The PDK used here is IHP SG13G2 with a modified .lib file: the timing, capacitance and power values were changed, while the .lef, .gds and wire RC files are unchanged. All results below are for the modified .lib, and differ from what the original PDK gives.

<file path="config.mk">
export PLATFORM = ihp-sg13g2
export DESIGN_NAME = fetch_prefetch_queue
export DESIGN_NICKNAME = d
export VERILOG_FILES = /design/src/rtl/fetch_prefetch_queue.sv
export SDC_FILE = /design/constraint.sdc
export NUM_CORES = 1
export LEC_CHECK = 0
export ABC_AREA = 1
export BUFFER_PORTS_ARGS = -buffer_cell sg13g2_buf_4
export CORE_MARGIN = 25
export CORE_UTILIZATION = 62
export DETAILED_ROUTE_END_ITERATION = 10
export GPL_TIMING_DRIVEN = 0
export LIB_FILES = /design/modified/sg13g2_stdcell_typ_1p20V_25C.lib
export PLACE_DENSITY = 0.87
export SYNTH_ARGS = -nofsm -noshare
export SYNTH_HDL_FRONTEND = slang
export SYNTH_SLANG_ARGS = --single-unit
</file>
<file path="constraint.sdc">
create_clock -name Clk -period 4.4 [get_ports Clk]
set_input_delay 0.88 -clock Clk [delete_from_list [all_inputs] [get_ports Clk]]
set_output_delay 0.88 -clock Clk [all_outputs]
set_load 0.02 [all_outputs]
</file>
<file path="src/rtl/fetch_prefetch_queue.sv">
// Instruction-fetch front end with prefetch FIFO.
// Owns the fetch PC and keeps at most one request outstanding to a
// variable-latency instruction memory. Returned words are tagged with their
// PC and buffered in a small FIFO whose head feeds decode through a
// valid/ready handshake. A redirect flushes the FIFO and discards any
// in-flight response.
// Optional build macro: FETCH_STATS_EN adds saturating FetchCount,
// StallCycles and FlushCount outputs.
module fetch_prefetch_queue #(
  parameter logic [31:0] RESET_PC = 32'h0000_0000,
  parameter int unsigned DEPTH    = 4,
  parameter int unsigned PTR_W    = 2
) (
  input  logic        Clk,
  input  logic        Reset,
  output logic        ImemReq,
  output logic [31:0] ImemAddr,
  input  logic        ImemValid,
  input  logic [31:0] ImemData,
  input  logic        Redirect,
  input  logic [31:0] RedirectPC,
  input  logic        InstrReady,
  output logic        InstrValid,
  output logic [31:0] Instruction,
  output logic [31:0] PCNow,
  output logic [31:0] PCNext4
`ifdef FETCH_STATS_EN
  ,
  output logic [31:0] FetchCount,
  output logic [31:0] StallCycles,
  output logic [31:0] FlushCount
`endif
);

  localparam logic [PTR_W:0] FULL_COUNT = (PTR_W + 1)'(DEPTH);

  typedef enum logic [1:0] {
    IDLE,
    WAIT,
    DRAIN
  } stateT;

  stateT             state, stateNext;
  logic [31:0]       fetchPc;
  logic [31:0]       reqPc;
  logic [PTR_W:0]    count;
  logic [PTR_W-1:0]  rdPtr, wrPtr;
  logic [31:0]       instrMem [DEPTH];
  logic [31:0]       pcMem    [DEPTH];
  logic              issue;
  logic              push;
  logic              pop;

  // State register; reset forgets any outstanding request.
  always_ff @(posedge Clk) begin
    if (Reset) state <= IDLE;
    else       state <= stateNext;
  end

  // Next-state, request issue and push decision; redirect overrides all.
  always_comb begin
    stateNext = state;
    issue     = 1'b0;
    push      = 1'b0;
    case (state)
      IDLE: begin
        if (!Redirect && (count < FULL_COUNT)) begin
          issue     = 1'b1;
          stateNext = WAIT;
        end
      end
      WAIT: begin
        if (Redirect)       stateNext = ImemValid ? IDLE : DRAIN;
        else if (ImemValid) begin
          push      = 1'b1;
          stateNext = IDLE;
        end
      end
      DRAIN: begin
        if (ImemValid) stateNext = IDLE;
      end
      default: stateNext = IDLE;
    endcase
  end

  assign pop      = (count != '0) && InstrReady && !Redirect;
  assign ImemReq  = issue && !Reset;
  assign ImemAddr = fetchPc;

  // Fetch PC, FIFO storage, pointers and occupancy.
  always_ff @(posedge Clk) begin
    if (Reset) begin
      fetchPc <= RESET_PC & 32'hFFFF_FFFC;
      reqPc   <= RESET_PC & 32'hFFFF_FFFC;
      count   <= '0;
      rdPtr   <= '0;
      wrPtr   <= '0;
    end else if (Redirect) begin
      fetchPc <= RedirectPC & 32'hFFFF_FFFC;
      count   <= '0;
      rdPtr   <= '0;
      wrPtr   <= '0;
    end else begin
      if (issue) begin
        fetchPc <= fetchPc + 32'd4;
        reqPc   <= fetchPc;
      end
      if (push) begin
        instrMem[wrPtr] <= ImemData;
        pcMem[wrPtr]    <= reqPc;
        wrPtr           <= wrPtr + 1'b1;
      end
      if (pop) rdPtr <= rdPtr + 1'b1;
      if (push && !pop)      count <= count + 1'b1;
      else if (!push && pop) count <= count - 1'b1;
    end
  end

  assign InstrValid  = (count != '0);
  assign Instruction = InstrValid ? instrMem[rdPtr] : '0;
  assign PCNow       = InstrValid ? pcMem[rdPtr] : '0;
  assign PCNext4     = InstrValid ? (pcMem[rdPtr] + 32'd4) : '0;

`ifdef FETCH_STATS_EN
  // Saturating event counters.
  always_ff @(posedge Clk) begin
    if (Reset) begin
      FetchCount  <= '0;
      StallCycles <= '0;
      FlushCount  <= '0;
    end else begin
      if (push && (FetchCount != '1))                          FetchCount  <= FetchCount + 32'd1;
      if (InstrValid && !InstrReady && (StallCycles != '1))    StallCycles <= StallCycles + 32'd1;
      if (Redirect && (FlushCount != '1))                      FlushCount  <= FlushCount + 32'd1;
    end
  end
`endif

endmodule

</file>
<file path="ihp-sg13g2_excerpts/config.mk">
# Excerpt of ihp-sg13g2/config.mk
# The design's config.mk overrides what is set with ?=.
export DONT_USE_CELLS += \
sg13g2_lgcp_1 \
sg13g2_sighold \
sg13g2_slgcp_1 \
sg13g2_dfrbp_2
export MIN_ROUTING_LAYER    ?= Metal2
export MAX_ROUTING_LAYER    ?= Metal5
</file>
<file path="ihp-sg13g2_excerpts/tech.lef">
# Excerpt of ihp-sg13g2/lef/sg13g2_tech.lef
LAYER Metal1
  TYPE ROUTING ;
  DIRECTION HORIZONTAL ;
  PITCH 0.42 ;
  WIDTH 0.16 ;
END Metal1
LAYER Metal2
  TYPE ROUTING ;
  DIRECTION VERTICAL ;
  PITCH 0.48 ;
  WIDTH 0.20 ;
END Metal2
LAYER Metal3
  TYPE ROUTING ;
  DIRECTION HORIZONTAL ;
  PITCH 0.42 ;
  WIDTH 0.20 ;
END Metal3
LAYER Metal4
  TYPE ROUTING ;
  DIRECTION VERTICAL ;
  PITCH 0.48 ;
  WIDTH 0.20 ;
END Metal4
LAYER Metal5
  TYPE ROUTING ;
  DIRECTION HORIZONTAL ;
  PITCH 0.42 ;
  WIDTH 0.20 ;
END Metal5
# Excerpt of ihp-sg13g2/lef/sg13g2_stdcell.lef
SITE CoreSite
  CLASS CORE ;
  SIZE 0.48 BY 3.78 ;
END CoreSite
</file>
<file path="ihp-sg13g2_excerpts/setRC.tcl">
# Excerpt of ihp-sg13g2/setRC.tcl
# kohm/um and pF/um, for estimates until the routed wires are extracted.
set_layer_rc -layer Metal2 -resistance 2.53519E-03 -capacitance 1.69121E-04
set_layer_rc -layer Metal3 -resistance 1.54329E-03 -capacitance 1.82832E-04
set_layer_rc -layer Metal4 -resistance 6.31424E-04 -capacitance 1.66454E-04
set_layer_rc -layer Metal5 -resistance 6.84051E-04 -capacitance 8.57431E-05
set_wire_rc -signal -resistance 2.07259E-03 -capacitance 1.73072E-04
set_wire_rc -clock -resistance 2.48603E-03 -capacitance 1.44812E-04
</file>
<file path="ihp-sg13g2_excerpts/modified/cells.lib">
/* modified .lib: these are not the original PDK's values */
/* An excerpt, not the whole library; the values are the modified ones that the flow read. Cells:
   for some kinds of gate, the type with the most total area after synthesis of the first run. It
   also covers part of the worst setup path after layout of the first run. Delay tables are given
   for some arcs of that path, cut to the rows and columns near its slews and loads. The other
   tables are samples, cut to their first index points. Other cells, attributes and tables are
   omitted. */
/* /design/modified/sg13g2_stdcell_typ_1p20V_25C.lib (modified) */
library (sg13g2_stdcell_typ_1p20V_25C) {
  delay_model : table_lookup;
  capacitive_load_unit (1,pf);
  leakage_power_unit : "1pW";
  time_unit : "1ns";
  voltage_unit : "1V";
  nom_voltage : 1.2;
  power_lut_template (POWER_7x7ds1) {
    variable_1 : input_transition_time;
    variable_2 : total_output_net_capacitance;
  }
  lu_table_template (TIMING_DELAY_7x7ds1) {
    variable_1 : input_net_transition;
    variable_2 : total_output_net_capacitance;
  }
  power_lut_template (passive_POWER_7x1ds1) {
    variable_1 : input_transition_time;
  }
  cell (sg13g2_a21oi_1) {
    area : 9.072;
    cell_leakage_power : 57.2385;
    pin (Y) {
      direction : "output";
      function : "!((A1*A2)+B1)";
    }
    pin (A1) {
      direction : "input";
      capacitance : 0.00304406;
    }
    pin (A2) {
      direction : "input";
      capacitance : 0.00307998;
    }
    pin (B1) {
      direction : "input";
      capacitance : 0.00290707;
    }
  }
  cell (sg13g2_a21oi_2) {
    area : 14.5152;
    pin (Y) {
      direction : "output";
      function : "!((A1*A2)+B1)";
      timing () {
        related_pin : "A1";
        timing_sense : negative_unate;
        timing_type : combinational;
        cell_rise (TIMING_DELAY_7x7ds1) {
          index_1 ("0.0186, 0.0966");
          index_2 ("0.001, 0.0468, 0.078");
          values ( \
            "0.0461043, 0.192802, 0.290522", \
            "0.0726817, 0.227764, 0.325982" \
          );
        }
      }
    }
    pin (A1) {
      direction : "input";
      capacitance : 0.00587117;
    }
    pin (A2) {
      direction : "input";
      capacitance : 0.00614108;
    }
    pin (B1) {
      direction : "input";
      capacitance : 0.00569651;
    }
  }
  cell (sg13g2_and3_1) {
    area : 12.7008;
    cell_leakage_power : 115.863;
    pin (X) {
      direction : "output";
      function : "(A*B*C)";
      timing () {
        related_pin : "A";
        timing_sense : positive_unate;
        timing_type : combinational;
        cell_rise (TIMING_DELAY_7x7ds1) {
          index_1 ("0.0186, 0.0966");
          index_2 ("0.001, 0.0234");
          values ( \
            "0.113275, 0.20854", \
            "0.153342, 0.249251" \
          );
        }
      }
    }
    pin (A) {
      direction : "input";
      capacitance : 0.00185108;
    }
    pin (B) {
      direction : "input";
      capacitance : 0.00183552;
    }
    pin (C) {
      direction : "input";
      capacitance : 0.00184141;
    }
  }
  cell (sg13g2_buf_1) {
    area : 7.2576;
    cell_leakage_power : 63.9839;
    pin (X) {
      direction : "output";
      function : "A";
      timing () {
        related_pin : "A";
        timing_sense : positive_unate;
        timing_type : combinational;
        cell_rise (TIMING_DELAY_7x7ds1) {
          index_1 ("0.0186, 0.0966, 0.174");
          index_2 ("0.001, 0.0234, 0.039");
          values ( \
            "0.0427428, 0.0991709, 0.136646", \
            "0.0713579, 0.128336, 0.165872", \
            "0.0892577, 0.14687, 0.184335" \
          );
        }
      }
    }
    pin (A) {
      direction : "input";
      capacitance : 0.00203705;
    }
  }
  cell (sg13g2_dfrbpq_1) {
    area : 48.9888;
    cell_leakage_power : 265.468;
    pin (Q) {
      direction : "output";
      function : "IQ";
      timing () {
        related_pin : "CLK";
        timing_sense : non_unate;
        timing_type : rising_edge;
        cell_rise (TIMING_DELAY_7x7ds1) {
          index_1 ("0.0186, 0.0966");
          index_2 ("0.001, 0.0234");
          values ( \
            "0.112545, 0.15952", \
            "0.139596, 0.186985" \
          );
        }
      }
    }
    pin (CLK) {
      direction : "input";
      capacitance : 0.00307434;
      internal_power () {
        rise_power (passive_POWER_7x1ds1) {
          index_1 ("0.0186, 0.0966");
          values ( \
            "0.0166807, 0.0160974" \
          );
        }
      }
    }
    pin (D) {
      direction : "input";
      capacitance : 0.00157578;
    }
    pin (RESET_B) {
      direction : "input";
      capacitance : 0.00564619;
    }
    ff (IQ,IQN) {
      clear : "RESET_B'";
      clocked_on : "CLK";
      next_state : "D";
    }
  }
  cell (sg13g2_inv_1) {
    area : 5.4432;
    cell_leakage_power : 56.7029;
    pin (Y) {
      direction : "output";
      function : "!(A)";
      timing () {
        related_pin : "A";
        timing_sense : negative_unate;
        timing_type : combinational;
        cell_rise (TIMING_DELAY_7x7ds1) {
          index_1 ("0.0186, 0.0966");
          index_2 ("0.001, 0.0234");
          values ( \
            "0.0230325, 0.0950845", \
            "0.0446134, 0.142664" \
          );
        }
      }
    }
    pin (A) {
      direction : "input";
      capacitance : 0.00289612;
    }
  }
  cell (sg13g2_nand2_1) {
    area : 7.2576;
    cell_leakage_power : 80.4331;
    pin (Y) {
      direction : "output";
      function : "!(A*B)";
      timing () {
        related_pin : "A";
        timing_sense : negative_unate;
        timing_type : combinational;
        cell_rise (TIMING_DELAY_7x7ds1) {
          index_1 ("0.0186, 0.0966, 0.174");
          index_2 ("0.001, 0.0234, 0.039");
          values ( \
            "0.0213549, 0.0816487, 0.12229", \
            "0.0410833, 0.121742, 0.163834", \
            "0.0509285, 0.15351, 0.200628" \
          );
        }
      }
      internal_power () {
        related_pin : "B";
        rise_power (POWER_7x7ds1) {
          index_1 ("0.0186, 0.0966, 0.174");
          index_2 ("0.001, 0.0234, 0.039");
          values ( \
            "0.00257032, 0.00276473, 0.00273221", \
            "0.00236931, 0.00258536, 0.0025922", \
            "0.0025226, 0.0025041, 0.00255299" \
          );
        }
      }
    }
    pin (A) {
      direction : "input";
      capacitance : 0.00305909;
    }
    pin (B) {
      direction : "input";
      capacitance : 0.00315681;
    }
  }
  cell (sg13g2_nor2_1) {
    area : 7.2576;
    cell_leakage_power : 64.6803;
    pin (Y) {
      direction : "output";
      function : "!(A+B)";
      timing () {
        related_pin : "A";
        timing_sense : negative_unate;
        timing_type : combinational;
        cell_rise (TIMING_DELAY_7x7ds1) {
          index_1 ("0.0186, 0.0966, 0.174");
          index_2 ("0.001, 0.0234");
          values ( \
            "0.0553712, 0.22825", \
            "0.086606, 0.269333", \
            "0.103578, 0.305179" \
          );
        }
      }
    }
    pin (A) {
      direction : "input";
      capacitance : 0.00255417;
    }
    pin (B) {
      direction : "input";
      capacitance : 0.00245201;
    }
  }
  cell (sg13g2_o21ai_1) {
    area : 9.072;
    cell_leakage_power : 134.238;
    pin (Y) {
      direction : "output";
      function : "!((A1+A2)*B1)";
      timing () {
        related_pin : "A1";
        timing_sense : negative_unate;
        timing_type : combinational;
        cell_fall (TIMING_DELAY_7x7ds1) {
          index_1 ("0.0186, 0.0966, 0.174");
          index_2 ("0.001, 0.0234, 0.039");
          values ( \
            "0.0366107, 0.111693, 0.162816", \
            "0.0578376, 0.139478, 0.190971", \
            "0.0710099, 0.162975, 0.216502" \
          );
        }
      }
      internal_power () {
        related_pin : "B1";
        rise_power (POWER_7x7ds1) {
          index_1 ("0.0186, 0.0966, 0.174");
          index_2 ("0.001, 0.0234");
          values ( \
            "0.0021922, 0.00285698", \
            "0.00199367, 0.00255146", \
            "0.00218561, 0.00236421" \
          );
        }
      }
    }
    pin (A1) {
      direction : "input";
      capacitance : 0.00343898;
    }
    pin (A2) {
      direction : "input";
      capacitance : 0.00340741;
    }
    pin (B1) {
      direction : "input";
      capacitance : 0.00327382;
    }
  }
  cell (sg13g2_or2_1) {
    area : 9.072;
    cell_leakage_power : 106.852;
    pin (X) {
      direction : "output";
      function : "(A+B)";
      timing () {
        related_pin : "A";
        timing_sense : positive_unate;
        timing_type : combinational;
        cell_rise (TIMING_DELAY_7x7ds1) {
          index_1 ("0.0186, 0.0966");
          index_2 ("0.001, 0.0234");
          values ( \
            "0.0704584, 0.152926", \
            "0.116913, 0.200035" \
          );
        }
      }
    }
    pin (A) {
      direction : "input";
      capacitance : 0.00237;
    }
    pin (B) {
      direction : "input";
      capacitance : 0.00220524;
    }
  }
  cell (sg13g2_tiehi) {
    area : 7.2576;
    cell_leakage_power : 31.9364;
    pin (L_HI) {
      direction : "output";
      function : "1";
    }
  }
  cell (sg13g2_xnor2_1) {
    area : 14.5152;
    cell_leakage_power : 103.227;
    pin (Y) {
      direction : "output";
      function : "!(A^B)";
      timing () {
        related_pin : "A";
        timing_sense : non_unate;
        timing_type : combinational;
        cell_rise (TIMING_DELAY_7x7ds1) {
          index_1 ("0.0186, 0.0966, 0.174");
          index_2 ("0.001, 0.0234");
          values ( \
            "0.0429729, 0.147268", \
            "0.0647309, 0.172681", \
            "0.0782473, 0.19463" \
          );
        }
      }
    }
    pin (A) {
      direction : "input";
      capacitance : 0.00455365;
    }
    pin (B) {
      direction : "input";
      capacitance : 0.00412153;
    }
  }
}
</file>
(results with the modified .lib)
# Yosys cells after proc, flatten, opt, wreduce, memory -nomap -nowiden
# Memory sizes are Yosys's and may differ from the RTL's. A register that Yosys moved wholly into a read port is not among the register bits.
# Cells that the tools add are included.
# Widths: inputs -> output; s select.
# word_totals
regBits	73
latch_bits	0
ramBits	256
rom_bits	0
inputBits	69
elab_cells	61
mem_count	2
# classes
add_sub_neg	6
multipliers	0
div	0
magnitude_cmp	1
eq_ne	3
shift	0
n_mux	25
bitwise	1
reduce_logical	16
# memory_table
name	words	width	read_ports	rd_ports_with_merged_regs	wr	line	source
instrMem	4	32	1	1	1	48	logic [31:0] instrMem [DEPTH];
pcMem	4	32	1	1	1	49	logic [31:0] pcMem [DEPTH];
# op_table
operator	n
$mux 32	5
$add 32x3->32 const B	2
$mux 2	8
$mux 1	9
$logic_and 1x1->1	6
$mux 3	2
$pmux 2 s3	1
$add 2x1->2 const B	2
$logic_not 1->1	4
$reduce_bool 2->1	2
$add 3x1->3 const B	1
$lt 3x3->1 const B	1
$reduce_bool 3->1	1
$sub 3x1->3 const B	1
$eq 2x1->1 const B	1
$eq 2x2->1 const B	1
$logic_not 2->1	1
$ne 2x2->1 const B	1
$reduce_and 2->1	1
$reduce_or 2->1	1
$not 1->1	1

# Longest topological paths before layout
# Gate-level depths: netlist of the first run.
# logic_depth
depth_word	7
depth_mapped	21
mapped_depth_nobuf	20

# Worst setup path before layout of the first run
# No wires, ideal clock.
# synth_path
path_type	register to output
from	register (tool-made name)
to	output port PCNext4[31]
t_arrival_ps	2250
path_slack_ps	1270
path_stages_with_launch	21
n_path_buf	3
path_cell_list	dfrbpq_1 > buf_16 > buf_16 > nand2_1 > nand3_1 > and2_1 > buf_1 > nand4_1 > inv_2 > nand3_1 > nor2b_2 > nand4_1 > nor2b_2 > nand4_1 > nor2b_2 > nand4_1 > nor2b_2 > nand4_1 > o21ai_1 > nand2_1 > nor2_2
# synth_rtl
item	line	source
end: declaration	26	output logic [31:0] PCNext4

# The excerpt's cells in the synthesized netlist of the first run
# synth_cells_by_type
lib_cell	n	area_um2
dfrbpq_1	319	15627.4
o21ai_1	461	4182.2
nand2_1	390	2830.5
inv_1	266	1447.9
a21oi_1	140	1270.1
buf_1	129	936.2
nor2_1	35	254.0
xnor2_1	9	130.6
and3_1	8	101.6
or2_1	3	27.2
a21oi_2	1	14.5
tiehi	1	7.3
types not in the excerpt (25)	217	2258.7
total	1979	29088.2

# Worst setup path after layout of the first run, arc by arc
# Loads are pin plus wire capacitance. Wire resistance can move a delay away from a plain table lookup.
# layout_path_start
path_type	register to output
launch_clk_at_ns	0.2468
# layout_arcs
lib_cell	arc	edges	wire_delay_in_ns	input_transition_ns	fanout	load_pF	cell_delay_ns
dfrbpq_1	CLK->Q	rise->rise	0.0000	0.0215	1	0.0198	0.1529
buf_16	A->X	rise->rise	0.0003	0.0634	6	0.0882	0.0806
buf_16	A->X	rise->rise	0.0013	0.0311	3	0.0176	0.0561
buf_2	A->X	rise->rise	0.0002	0.0163	8	0.0402	0.0985
buf_1	A->X	rise->rise	0.0006	0.0777	3	0.0164	0.1035
buf_4	A->X	rise->rise	0.0001	0.0648	8	0.0496	0.1164
buf_1	A->X	rise->rise	0.0007	0.0559	3	0.0142	0.0898
buf_4	A->X	rise->rise	0.0001	0.0570	8	0.0423	0.1075
buf_1	A->X	rise->rise	0.0007	0.0497	3	0.0152	0.0900
buf_4	A->X	rise->rise	0.0001	0.0603	8	0.0410	0.1081
buf_1	A->X	rise->rise	0.0005	0.0487	3	0.0206	0.1032
buf_4	A->X	rise->rise	0.0001	0.0786	8	0.0426	0.1177
[... 7 more ...]	-	-	-	-	-	-	-
buf_2	A->X	rise->rise	0.0001	0.0569	8	0.0385	0.1132
buf_1	A->X	rise->rise	0.0010	0.0755	3	0.0146	0.0979
buf_2	A->X	rise->rise	0.0001	0.0585	8	0.0356	0.1104
buf_2	A->X	rise->rise	0.0002	0.0704	3	0.0223	0.0977
buf_4	A->X	rise->rise	0.0003	0.0484	8	0.0460	0.1061
buf_1	A->X	rise->rise	0.0003	0.0526	3	0.0179	0.0978
buf_4	A->X	rise->rise	0.0002	0.0694	8	0.0426	0.1132
o21ai_1	A1->Y	rise->fall	0.0003	0.0501	1	0.0037	0.0547
inv_1	A->Y	fall->rise	0.0000	0.0453	1	0.0060	0.0486
o21ai_1	B1->Y	rise->fall	0.0000	0.0407	1	0.0085	0.0551
a21oi_2	A1->Y	fall->rise	0.0001	0.0657	1	0.0155	0.1102
buf_4	A->X	rise->rise	0.0003	0.1141	1	0.0236	0.1186
# layout_capture
t_arrival_ns	3.2869
required_ns	3.5200
path_slack_ns	0.2331

(results with the modified .lib)
==> impl_metrics.py, run 1 <==
metrics = {
    "clock_network": {
        "cts_sinks": 319,
        "htree_levels": 3,
        "clk_pin_slew_ns": 0.02,
        "cts_buffer_depth": 3,
        "clk_latency_ns": 0.25,
        "cts_root_buf": "buf_8",
        "cts_tree": "done",
        "numCtsBuffers": 49,
    },
    "worst_setup_path": {
        "critPathBufInv": 27,
        "cp-start-kind": "flop",
        "worstPathRequired_ns": 3.52,
        "worstPathMaxFanout": 8,
        "arrival_ns": 3.29,
        "timing.rr.start": "ImemAddr[3]",
        "critical_path.max_stage_delay_ns": 0.15,
        "r2r-end": "ImemAddr[31]",
        "reg2reg_setup_slack_ns": 1.53,
        "worstRegToRegCells": 17,
        "critPathKind": "reg -> out",
        "cp_slowest_cell": "dfrbpq_1",
        "worstSetupEndpointType": "primary output",
        "critPathTopFamily": "buffers and inverters",
    },
    "synth": {
        "synth_top_area_share_pct": 53.7,
        "synthCells": 1979,
        "synth_most_common_cell": "o21ai_1",
        "synth_area_per_cell_sq_um": 14.7,
        "synth_commonest_cells": "461 x o21ai_1, 390 x nand2_1, 319 x dfrbpq_1",
        "synth_seq_area_share_pct": 53.7,
        "synthMuxAreaShare_pct": 0,
        "yosys.area.top_type": "dfrbpq_1",
        "ys.flop_type": "dfrbpq_1",
        "yosys.area_share.xor_xnor_pct": 0.499,
        "yosysWarnings": 1,
        "synth-compound-area-share_pct": 19.4,
        "syn-cell-area_sq_um": 29100,
        "yosys-top-cells-area": "dfrbpq_1 54%, o21ai_1 14%, nand2_1 9.7%",
        "synth-seq-cells": 319,
        "synth_cell_types": 37,
        "synth-simple-area-share_pct": 17.1,
        "synth_comb_area_leader": "compound AO/OA/AOI/OAI gates",
    },
    "detailed_routing": {
        "drt.antenna.violating_nets": 0,
        "drt-initial-drc-count": 1361,
        "post-route-drc-count": 0,
        "viasPerCell": 5.96,
        "totalWireLength_mm": 72.2,
        "vias": 15900,
        "drtPass1Iterations": 5,
        "avgRoutedWirePerCell_um": 27.0,
    },
    "placement": {
        "io_buffers": 188,
        "place.gp.congestion": 0.554,
        "place_ws_ns": -0.273,
        "dp_hpwl_mm": 56.5,
        "dpl_cell_area_sq_um": 35100,
        "dp.cells": 2613,
    },
    "hold_path": {
        "hold_class": "reg -> reg",
        "holdPathStages": 2,
        "min_from": "instrMem[1][11]",
        "hold_end": "instrMem[1][11]",
    },
    "power_and_ir_drop": {
        "p_leak_nw": 499,
        "switching_share_pct": 12.5,
        "pwr-share-clk_pct": 29.0,
        "vdd_drop_max_uv": 15800,
        "switchingPower_mw": 1.23,
        "seq_power_share_pct": 64.8,
        "pwr_density_cell_nw_per_um2": 264,
        "p_int_mw": 8.61,
        "combPwrFrac_pct": 6.2,
    },
    "sta": {
        "finalHoldViolCount": 0,
        "setup_ws_ns": 0.233,
        "setup_viol_count_final": 0,
        "timing.slew.headroom_pct": 81.1,
        "worst_hold_slack_ns": 0.212,
        "fin_crit_sh_pct": 94.7,
        "setup_tns_ns": 0,
        "drv_slew": 0,
        "finalClockSkew_ns": 0.00878,
        "tightest_slew_ns": 0.473,
        "drv_fanout": 0,
        "fin_crit_ns": 4.17,
        "clock.fmax_ghz": 0.240,
        "rsz0062_at_grt": "false",
    },
    "floorplanning": {
        "io_pins": 199,
        "die_x_um": 267,
        "core-area_sq_um": 45700,
        "rows": 56,
        "start_util_pct": 63.6,
        "nWellTaps": 0,
        "die_area_sq_um": 71100,
        "die_y_um": 267,
    },
    "finish": {
        "stdcell_area_sq_um": 37300,
        "num_antenna_cells": 0,
        "finish.net_count": 2739,
        "area_growth_pct": 28.2,
        "drive_gt1_share_pct": 11.4,
        "instances_no_fill": 2669,
    },
    "global_route": {
        "grt_antenna_before_repair": 0,
        "grt_pass1_wl_mm": 110,
        "grt_max_degree": 9,
        "first_global_vias": 15400,
        "grt_overflow_total": 0,
        "grt_usage_pct": 13.0,
    },
    "job": {
        "maxCapViolations": 0,
    },
    "run_status": {
        "status": "finished clean",
    },
}
state kept, by name, indices dropped and copies added, names as in the netlist, named ones only:
signal / flops
instrMem: 128
pcMem: 120
ImemAddr: 30
reqPc: 30
count: 3
rdPtr: 2
state: 2
wrPtr: 2
worst max path at each step:
stage	start	end	slack (ns)	cells past startpoint
6_report	flop	Instruction[30]	0.23	30
5_1_grt	flop	Instruction[17]	0.02	30
4_1_cts	flop	Instruction[9]	0.03	30
3_5_place_dp	flop	Instruction[25]	-0.27	30
3_3_place_gp	flop	PCNext4[31]	0.64	21
2_1_floorplan	flop	PCNext4[31]	1.27	20
power by group through the flow:
stage               clock network, mW  registers (mW)  logic [mW]
floorplan                           0            6.40       0.372
global placement                    0            6.40       0.549
detailed placement                  0            6.41       0.588
CTS                              2.85            6.37       0.595
global route                     2.95            6.38       0.667
finish                           2.85            6.37       0.609
through the flow:
step | total power, mW | utilization, %
2_1_floorplan | 6.77 | -
4_1_cts | 9.82 | 81.3
6_report | 9.84 | 81.6
3_5_place_dp | 7.00 | 76.7
5_1_grt | 10.0 | 81.6
3_3_place_gp | 6.95 | 74.7
worst register-to-register path, stage by stage, from the launching register on:
cell and delay, ns:
dfrbpq_1 0.14, buf_8 0.07, nand3_1 0.13, nor2b_2 0.10, nand4_1 0.21, nor2b_2 0.16
nand4_1 0.21, nor2b_2 0.13, nand4_1 0.27, nor2b_2 0.21, nand4_1 0.22, nor2b_2 0.13
nand4_1 0.18, nor2b_2 0.19, nand4_1 0.19, xnor2_1 0.10, nand2_1 0.06, a21oi_1 0.08
placed cells by master (no fill, tap or decap), types with 10 or more instances in the layout:
cell type / Yosys / layout
buf_16: 2 / 42
nor2_1: 35 / 34
o21ai_1: 461 / 461
inv_1: 266 / 266
nand2b_1: 67 / 67
nand4_1: 15 / 15
buf_8: 3 / 12
nor2b_2: 10 / 10
a21oi_1: 140 / 132
nand2_1: 390 / 390
dfrbpq_1: 319 / 319
buf_2: 5 / 15
buf_4: 2 / 204
tiehi: 1 / 319
buf_1: 129 / 235
nand3_1: 75 / 75
metal layers:
layer,track usage [%],wire length (um)
Metal4,1.54,6780
Metal3,19.0,29300
Metal2,33.0,36000
Metal5,0,64
repair_timing:
action | 4_1_cts | 5_1_grt
endpoints found under the setup margin | 40 | 38
gates resized for setup | 18 | 22
hold buffers | 0 | 0
pin swaps | 0 | 3
setup buffers | 2 | 4
cell families after synthesis:
group,count (synthesis)
flip-flops,319
AND/OR/NAND/NOR,621
AO/OA/AOI/OAI,616
XOR/XNOR,10
buffers and inverters,411
other,2
final cells by class:
class | instances | area, sq um
Sequential cell | 319 | 15600
Multi-Input combinational cell | 1247 | 10800
Fill cell | 1742 | 8420
Timing Repair Buffer | 317 | 3770
Tie cell | 325 | 2360
Clock buffer | 50 | 2040
Inverter | 270 | 1510
Buffer | 141 | 1180
Power figures use the tool's default switching activity.
==> run 2: changes to the inputs <==
Settings changed: CORE_UTILIZATION 62 to 50, PLACE_DENSITY 0.87 to 0.72.
(results with the modified .lib)
==> run 2 against run 1 <==
Sequential power barely moved. Sequential share of layout area barely moved. Via count fell by 3.6%. Hold slack improved by 0.00054 ns. Clock skew fell by 0.0016 ns. Critical path depth did not move. Clock-buffer cell count did not move. Clock power barely moved. Register-to-register slack got worse by 0.03 ns. Largest cell class unchanged. Power barely moved. Critical path type unchanged. Combinational power fell by 1%. Final cell count barely moved.
==> impl_metrics.py, run 2 (same netlist as run 1, synthesis figures left out) <==
metrics = {
    "sta": {
        "setup_ws_ns": 0.209,
        "drv_fanout": 0,
        "timing.slew.headroom_pct": 81.9,
        "fin_crit_sh_pct": 95.3,
        "finalHoldViolCount": 0,
        "setup_viol_count_final": 0,
        "tightest_slew_ns": 0.455,
        "drv_slew": 0,
        "finalClockSkew_ns": 0.00714,
        "fin_crit_ns": 4.19,
        "clock.fmax_ghz": 0.239,
    },
    "worst_setup_path": {
        "cp_slowest_cell": "dfrbpq_1",
        "reg2reg_setup_slack_ns": 1.50,
        "worstRegToRegCells": 17,
        "worstSetupEndpointType": "primary output",
        "cp-start-kind": "flop",
        "worstPathRequired_ns": 3.52,
        "r2r-end": "ImemAddr[28]",
        "worstPathMaxFanout": 8,
        "critical_path.max_stage_delay_ns": 0.15,
        "crit_path_end": "Instruction[8]",
        "arrival_ns": 3.31,
        "critPathKind": "reg -> out",
        "timing.rr.start": "ImemAddr[3]",
    },
    "power_and_ir_drop": {
        "pwr-share-clk_pct": 29.1,
        "pwr_density_cell_nw_per_um2": 264,
        "finalPower_mw": 9.84,
        "seq_power_share_pct": 64.7,
        "vdd_drop_max_uv": 7620,
        "combPwrFrac_pct": 6.1,
        "p_int_mw": 8.61,
        "switching_share_pct": 12.6,
        "switchingPower_mw": 1.24,
        "p_leak_nw": 870,
    },
    "detailed_routing": {
        "drtPass1Iterations": 5,
        "viasPerCell": 5.75,
        "drt.antenna.violating_nets": 0,
        "drt-initial-drc-count": 978,
        "vias": 15300,
        "post-route-drc-count": 0,
        "avgRoutedWirePerCell_um": 27.3,
        "totalWireLength_mm": 72.7,
    },
    "global_route": {
        "grt_antenna_before_repair": 0,
        "grt_max_degree": 9,
        "grt_pass1_wl_mm": 108,
        "grt_overflow_total": 0,
        "grt_usage_pct": 11.0,
        "first_global_vias": 15000,
    },
    "clock_network": {
        "cts_sinks": 319,
        "clk_pin_slew_ns": 0.02,
        "clk_latency_ns": 0.25,
        "hold_buffers": 0,
        "cts_tree": "done",
        "cts_buffer_depth": 3,
        "cts_root_buf": "buf_8",
        "numCtsBuffers": 49,
        "htree_levels": 3,
    },
    "placement": {
        "io_buffers": 188,
        "place.gp.congestion": 0.554,
        "dpl_cell_area_sq_um": 35100,
        "dp.cells": 2613,
        "place_ws_ns": -0.337,
        "dp_hpwl_mm": 58.4,
    },
    "floorplanning": {
        "rows": 63,
        "die_area_sq_um": 84800,
        "die_y_um": 291,
        "core-area_sq_um": 57300,
        "start_util_pct": 50.8,
        "nWellTaps": 0,
        "io_pins": 199,
        "die_x_um": 291,
    },
    "finish": {
        "fill_cells": 2926,
        "final_cell_mix": "461 x o21ai_1, 390 x nand2_1, 319 x dfrbpq_1, 319 x tiehi, 266 x inv_1",
        "instances_no_fill": 2667,
        "reg_top3": "instrMem: 128 flops, pcMem: 120 flops",
        "area_growth_pct": 28.1,
        "stdcell_area_sq_um": 37300,
        "final_core_util_pct": 65.1,
        "layout_commonest_cell": "o21ai_1",
        "drive_gt1_share_pct": 11.3,
        "largest_register": "instrMem",
        "finish.net_count": 2737,
        "num_antenna_cells": 0,
        "largest_reg_flops": 128,
    },
    "hold_path": {
        "hold_class": "reg -> reg",
    },
    "run_status": {
        "status": "finished clean",
    },
    "job": {
        "maxCapViolations": 0,
    },
}
## run 2: metrics by stage
stage / setup TNS, ns / hold slack (ns)
CTS: 0 / 0.214
detailed placement: -7.28 / 0.209
floorplan: 0 / 0.199
global route: -0.0911 / 0.220
finish: 0 / 0.212
global placement: 0 / 0.206
## run 2: worst max-delay path, delay by kind of cell, from the launching register on
family	cells	cell delay, ns
buffers and inverters	27	2.69
AO/OA/AOI/OAI	3	0.23
flip-flops	1	0.15
## run 2: cell type report
| class | instances | area [sq um] | share of cell area [%] |
|---|---|---|---|
| flip-flops and latches | 319 | 15600 | 41.9 |
| multi-input cells | 1247 | 10800 | 29.0 |
| repair buffers | 315 | 3740 | 10.0 |
| tie cells | 325 | 2360 | 6.33 |
| clock buffers | 50 | 2040 | 5.48 |
| inverters | 270 | 1510 | 4.05 |
| plain buffers | 141 | 1180 | 3.16 |
## run 2: layer usage
metal	wire length (um)	share of wire (%)	up-vias	track usage [%]
Metal5	22	0.030	-	0
Metal4	4700	6.5	2	0.455
Metal3	31200	43	577	16.8
Metal2	36800	51	7038	27.9
Metal1	-	-	7717	-
## run 2: how the worst min path moves through the flow
stage                          from               to  slack (ns)  depth (start not counted)
floorplan            instrMem[0][0]   instrMem[0][0]        0.20                          2
detailed placement  instrMem[0][29]  instrMem[0][29]        0.21                          2
global route           pcMem[0][14]     pcMem[0][14]        0.22                          2
finish               instrMem[1][5]   instrMem[1][5]        0.21                          2
CTS                 instrMem[0][29]  instrMem[0][29]        0.21                          2
global placement    instrMem[0][30]  instrMem[0][30]        0.21                          2
## run 2: power groups by stage
stage,Clock (mW),Combinational [mW],Sequential [mW]
after floorplan,0,0.372,6.40
after global placement,0,0.558,6.41
after detailed placement,0,0.591,6.41
after CTS,2.88,0.595,6.37
after global routing,2.98,0.667,6.38
final,2.87,0.603,6.37
## run 2: repair_timing
item,CTS,global route
resized for setup,19,16
setup buffers,0,4
pin swaps,0,3
endpoints found under the setup margin,40,41
==> run 3: changes to the inputs <==
Settings changed: BUFFER_PORTS_ARGS -buffer_cell sg13g2_buf_4 to -buffer_cell sg13g2_buf_2.
(results with the modified .lib)
==> run 3 against run 2 <==
Non-clock buffer count increased by 4. Critical path type unchanged. Setup slack improved by 0.057 ns. Register-to-register slack improved by 0.09 ns. Cell area decreased by 2.7%. Highest routed layer unchanged.
==> impl_metrics.py, run 3 (same netlist as run 1, synthesis figures left out) <==
metrics = {
    "detailed_routing": {
        "avgRoutedWirePerCell_um": 26.6,
        "wl_metal3_mm": 30.9,
        "drtPass1Iterations": 7,
        "post-route-drc-count": 0,
        "wl_metal4_mm": 4.34,
        "drt.antenna.violating_nets": 0,
        "wl_metal2_mm": 35.9,
        "vias": 15200,
        "drt-initial-drc-count": 1077,
        "totalWireLength_mm": 71.2,
        "viasPerCell": 5.69,
    },
    "job": {
        "maxCapViolations": 0,
    },
    "worst_setup_path": {
        "cp-start-kind": "flop",
        "critPathKind": "reg -> out",
        "worstPathRequired_ns": 3.52,
        "worstSetupEndpointType": "primary output",
        "timing.rr.start": "ImemAddr[3]",
        "critPathTopFamily": "buffers and inverters",
        "r2r-end": "ImemAddr[28]",
        "worstRegToRegCells": 17,
        "critPathBufInv": 27,
        "critical_path.max_stage_delay_ns": 0.15,
        "worstPathMaxFanout": 8,
        "arrival_ns": 3.25,
        "reg2reg_setup_slack_ns": 1.59,
        "cp_slowest_cell": "dfrbpq_1",
        "cp.depth": 30,
    },
    "finish": {
        "largest_reg_flops": 128,
        "fill_cells": 3038,
        "seqCellArea_sq_um": 15600,
        "stdcell_area_sq_um": 36300,
        "num_antenna_cells": 0,
        "reg_top3": "instrMem: 128 flops, pcMem: 120 flops",
        "area_growth_pct": 24.6,
        "drive_gt1_share_pct": 11.3,
        "final_cell_mix": "461 x o21ai_1, 390 x nand2_1, 319 x dfrbpq_1, 319 x tiehi, 266 x inv_1",
        "layout_commonest_cell": "o21ai_1",
        "finish.net_count": 2741,
        "largest_register": "instrMem",
        "multi_input_comb_area_sq_um": 10800,
        "final_core_util_pct": 63.3,
    },
    "clock_network": {
        "clk_pin_slew_ns": 0.02,
        "clk_latency_ns": 0.25,
        "numCtsBuffers": 49,
        "htree_levels": 3,
        "hold_buffers": 0,
        "cts_tree": "done",
        "cts_root_buf": "buf_8",
        "cts_sinks": 319,
        "cts_buffer_depth": 3,
    },
    "run_status": {
        "status": "finished clean",
    },
    "floorplanning": {
        "rows": 63,
        "die_y_um": 291,
        "die_area_sq_um": 84800,
        "die_x_um": 291,
        "io_pins": 199,
        "nWellTaps": 0,
        "start_util_pct": 50.8,
        "core-area_sq_um": 57300,
    },
    "sta": {
        "fin_crit_ns": 4.13,
        "fin_crit_sh_pct": 94.0,
        "setup_viol_count_final": 0,
        "drv_fanout": 0,
        "drv_slew": 0,
        "finalHoldViolCount": 0,
        "setup_tns_ns": 0,
        "tightest_slew_ns": 0.453,
        "clock.fmax_ghz": 0.242,
        "timing.slew.headroom_pct": 81.9,
        "finalClockSkew_ns": 0.00910,
        "setup_ws_ns": 0.266,
    },
    "placement": {
        "place.gp.congestion": 0.557,
        "dp_hpwl_mm": 57.2,
        "dpl_cell_area_sq_um": 34000,
        "place_ws_ns": -0.269,
        "io_buffers": 188,
    },
    "power_and_ir_drop": {
        "vdd_drop_max_uv": 10000,
        "pwr_density_cell_nw_per_um2": 270,
        "p_leak_nw": 881,
    },
    "hold_path": {
        "min_from": "instrMem[1][28]",
        "hold_end": "instrMem[1][28]",
        "holdPathStages": 2,
        "hold_class": "reg -> reg",
    },
    "global_route": {
        "grt_pass1_wl_mm": 107,
        "grt_max_degree": 9,
        "grt_usage_pct": 10.9,
        "grt_antenna_before_repair": 0,
        "first_global_vias": 15100,
        "grt_overflow_total": 0,
    },
}
run 3: changes by cell type in the layout (fill, tap and decap cells not counted):
cell and change:
nor2_1 -1, a21oi_1 +2, nor2_2 +1, buf_4 -188, a21oi_2 -2, buf_2 +189, buf_1 +3
run 3: tightest hold or removal path, stage by stage, from the launching register on:
cell      delay [ns]
dfrbpq_1        0.12
nand2_1         0.03
o21ai_1         0.03
run 3: power by group:
group	switching (mW)	internal [mW]	total (mW)
logic	0.331	0.235	0.566
registers	0.0638	6.31	6.37
clock network	0.833	2.03	2.86
total	1.23	8.57	9.80
run 3: stage by stage:
| step | power, mW | hold slack, ns | std cells |
|---|---|---|---|
| 2_1_floorplan | 6.77 | 0.199 | 2302 |
| 3_3_place_gp | 6.93 | 0.206 | 2490 |
| 3_5_place_dp | 6.96 | 0.208 | 2613 |
| 4_1_cts | 9.80 | 0.214 | 2663 |
| 5_1_grt | 9.99 | 0.221 | 2671 |
| 6_report | 9.80 | 0.211 | 2671 |
run 3: repair_timing:
action                                  CTS  global route
pin swaps                                 0             3
endpoints found under the setup margin   39            43
cloned                                    0             0
resized for setup                        18            16
setup buffers                             0             8
run 3: area by class of cell:
class                      instances  area share (%)
buffer                           141            3.24
clock buffer                      50            5.63
inverter                         270            4.16
multi-input combinational       1247            29.8
sequential                       319            43.1
tie                              325            6.51
timing repair buffer             319            7.58
run 3: worst max-delay path by stage:
stage | slack (ns) | from | end
floorplan | 1.27 | flop | PCNext4[31]
global placement | 0.58 | flop | PCNext4[31]
detailed placement | -0.27 | flop | Instruction[30]
CTS | 0.02 | flop | PCNext4[31]
global route | -0.008 | flop | Instruction[28]
finish | 0.27 | flop | Instruction[28]
run 3: metal layers:
metal,part of all wire (%),up-vias,track usage [%]
Metal5,0.10,-,0
Metal4,6.1,8,0.334
Metal3,43,590,16.8
Metal2,50,6878,27.4
Metal1,-,7727,-
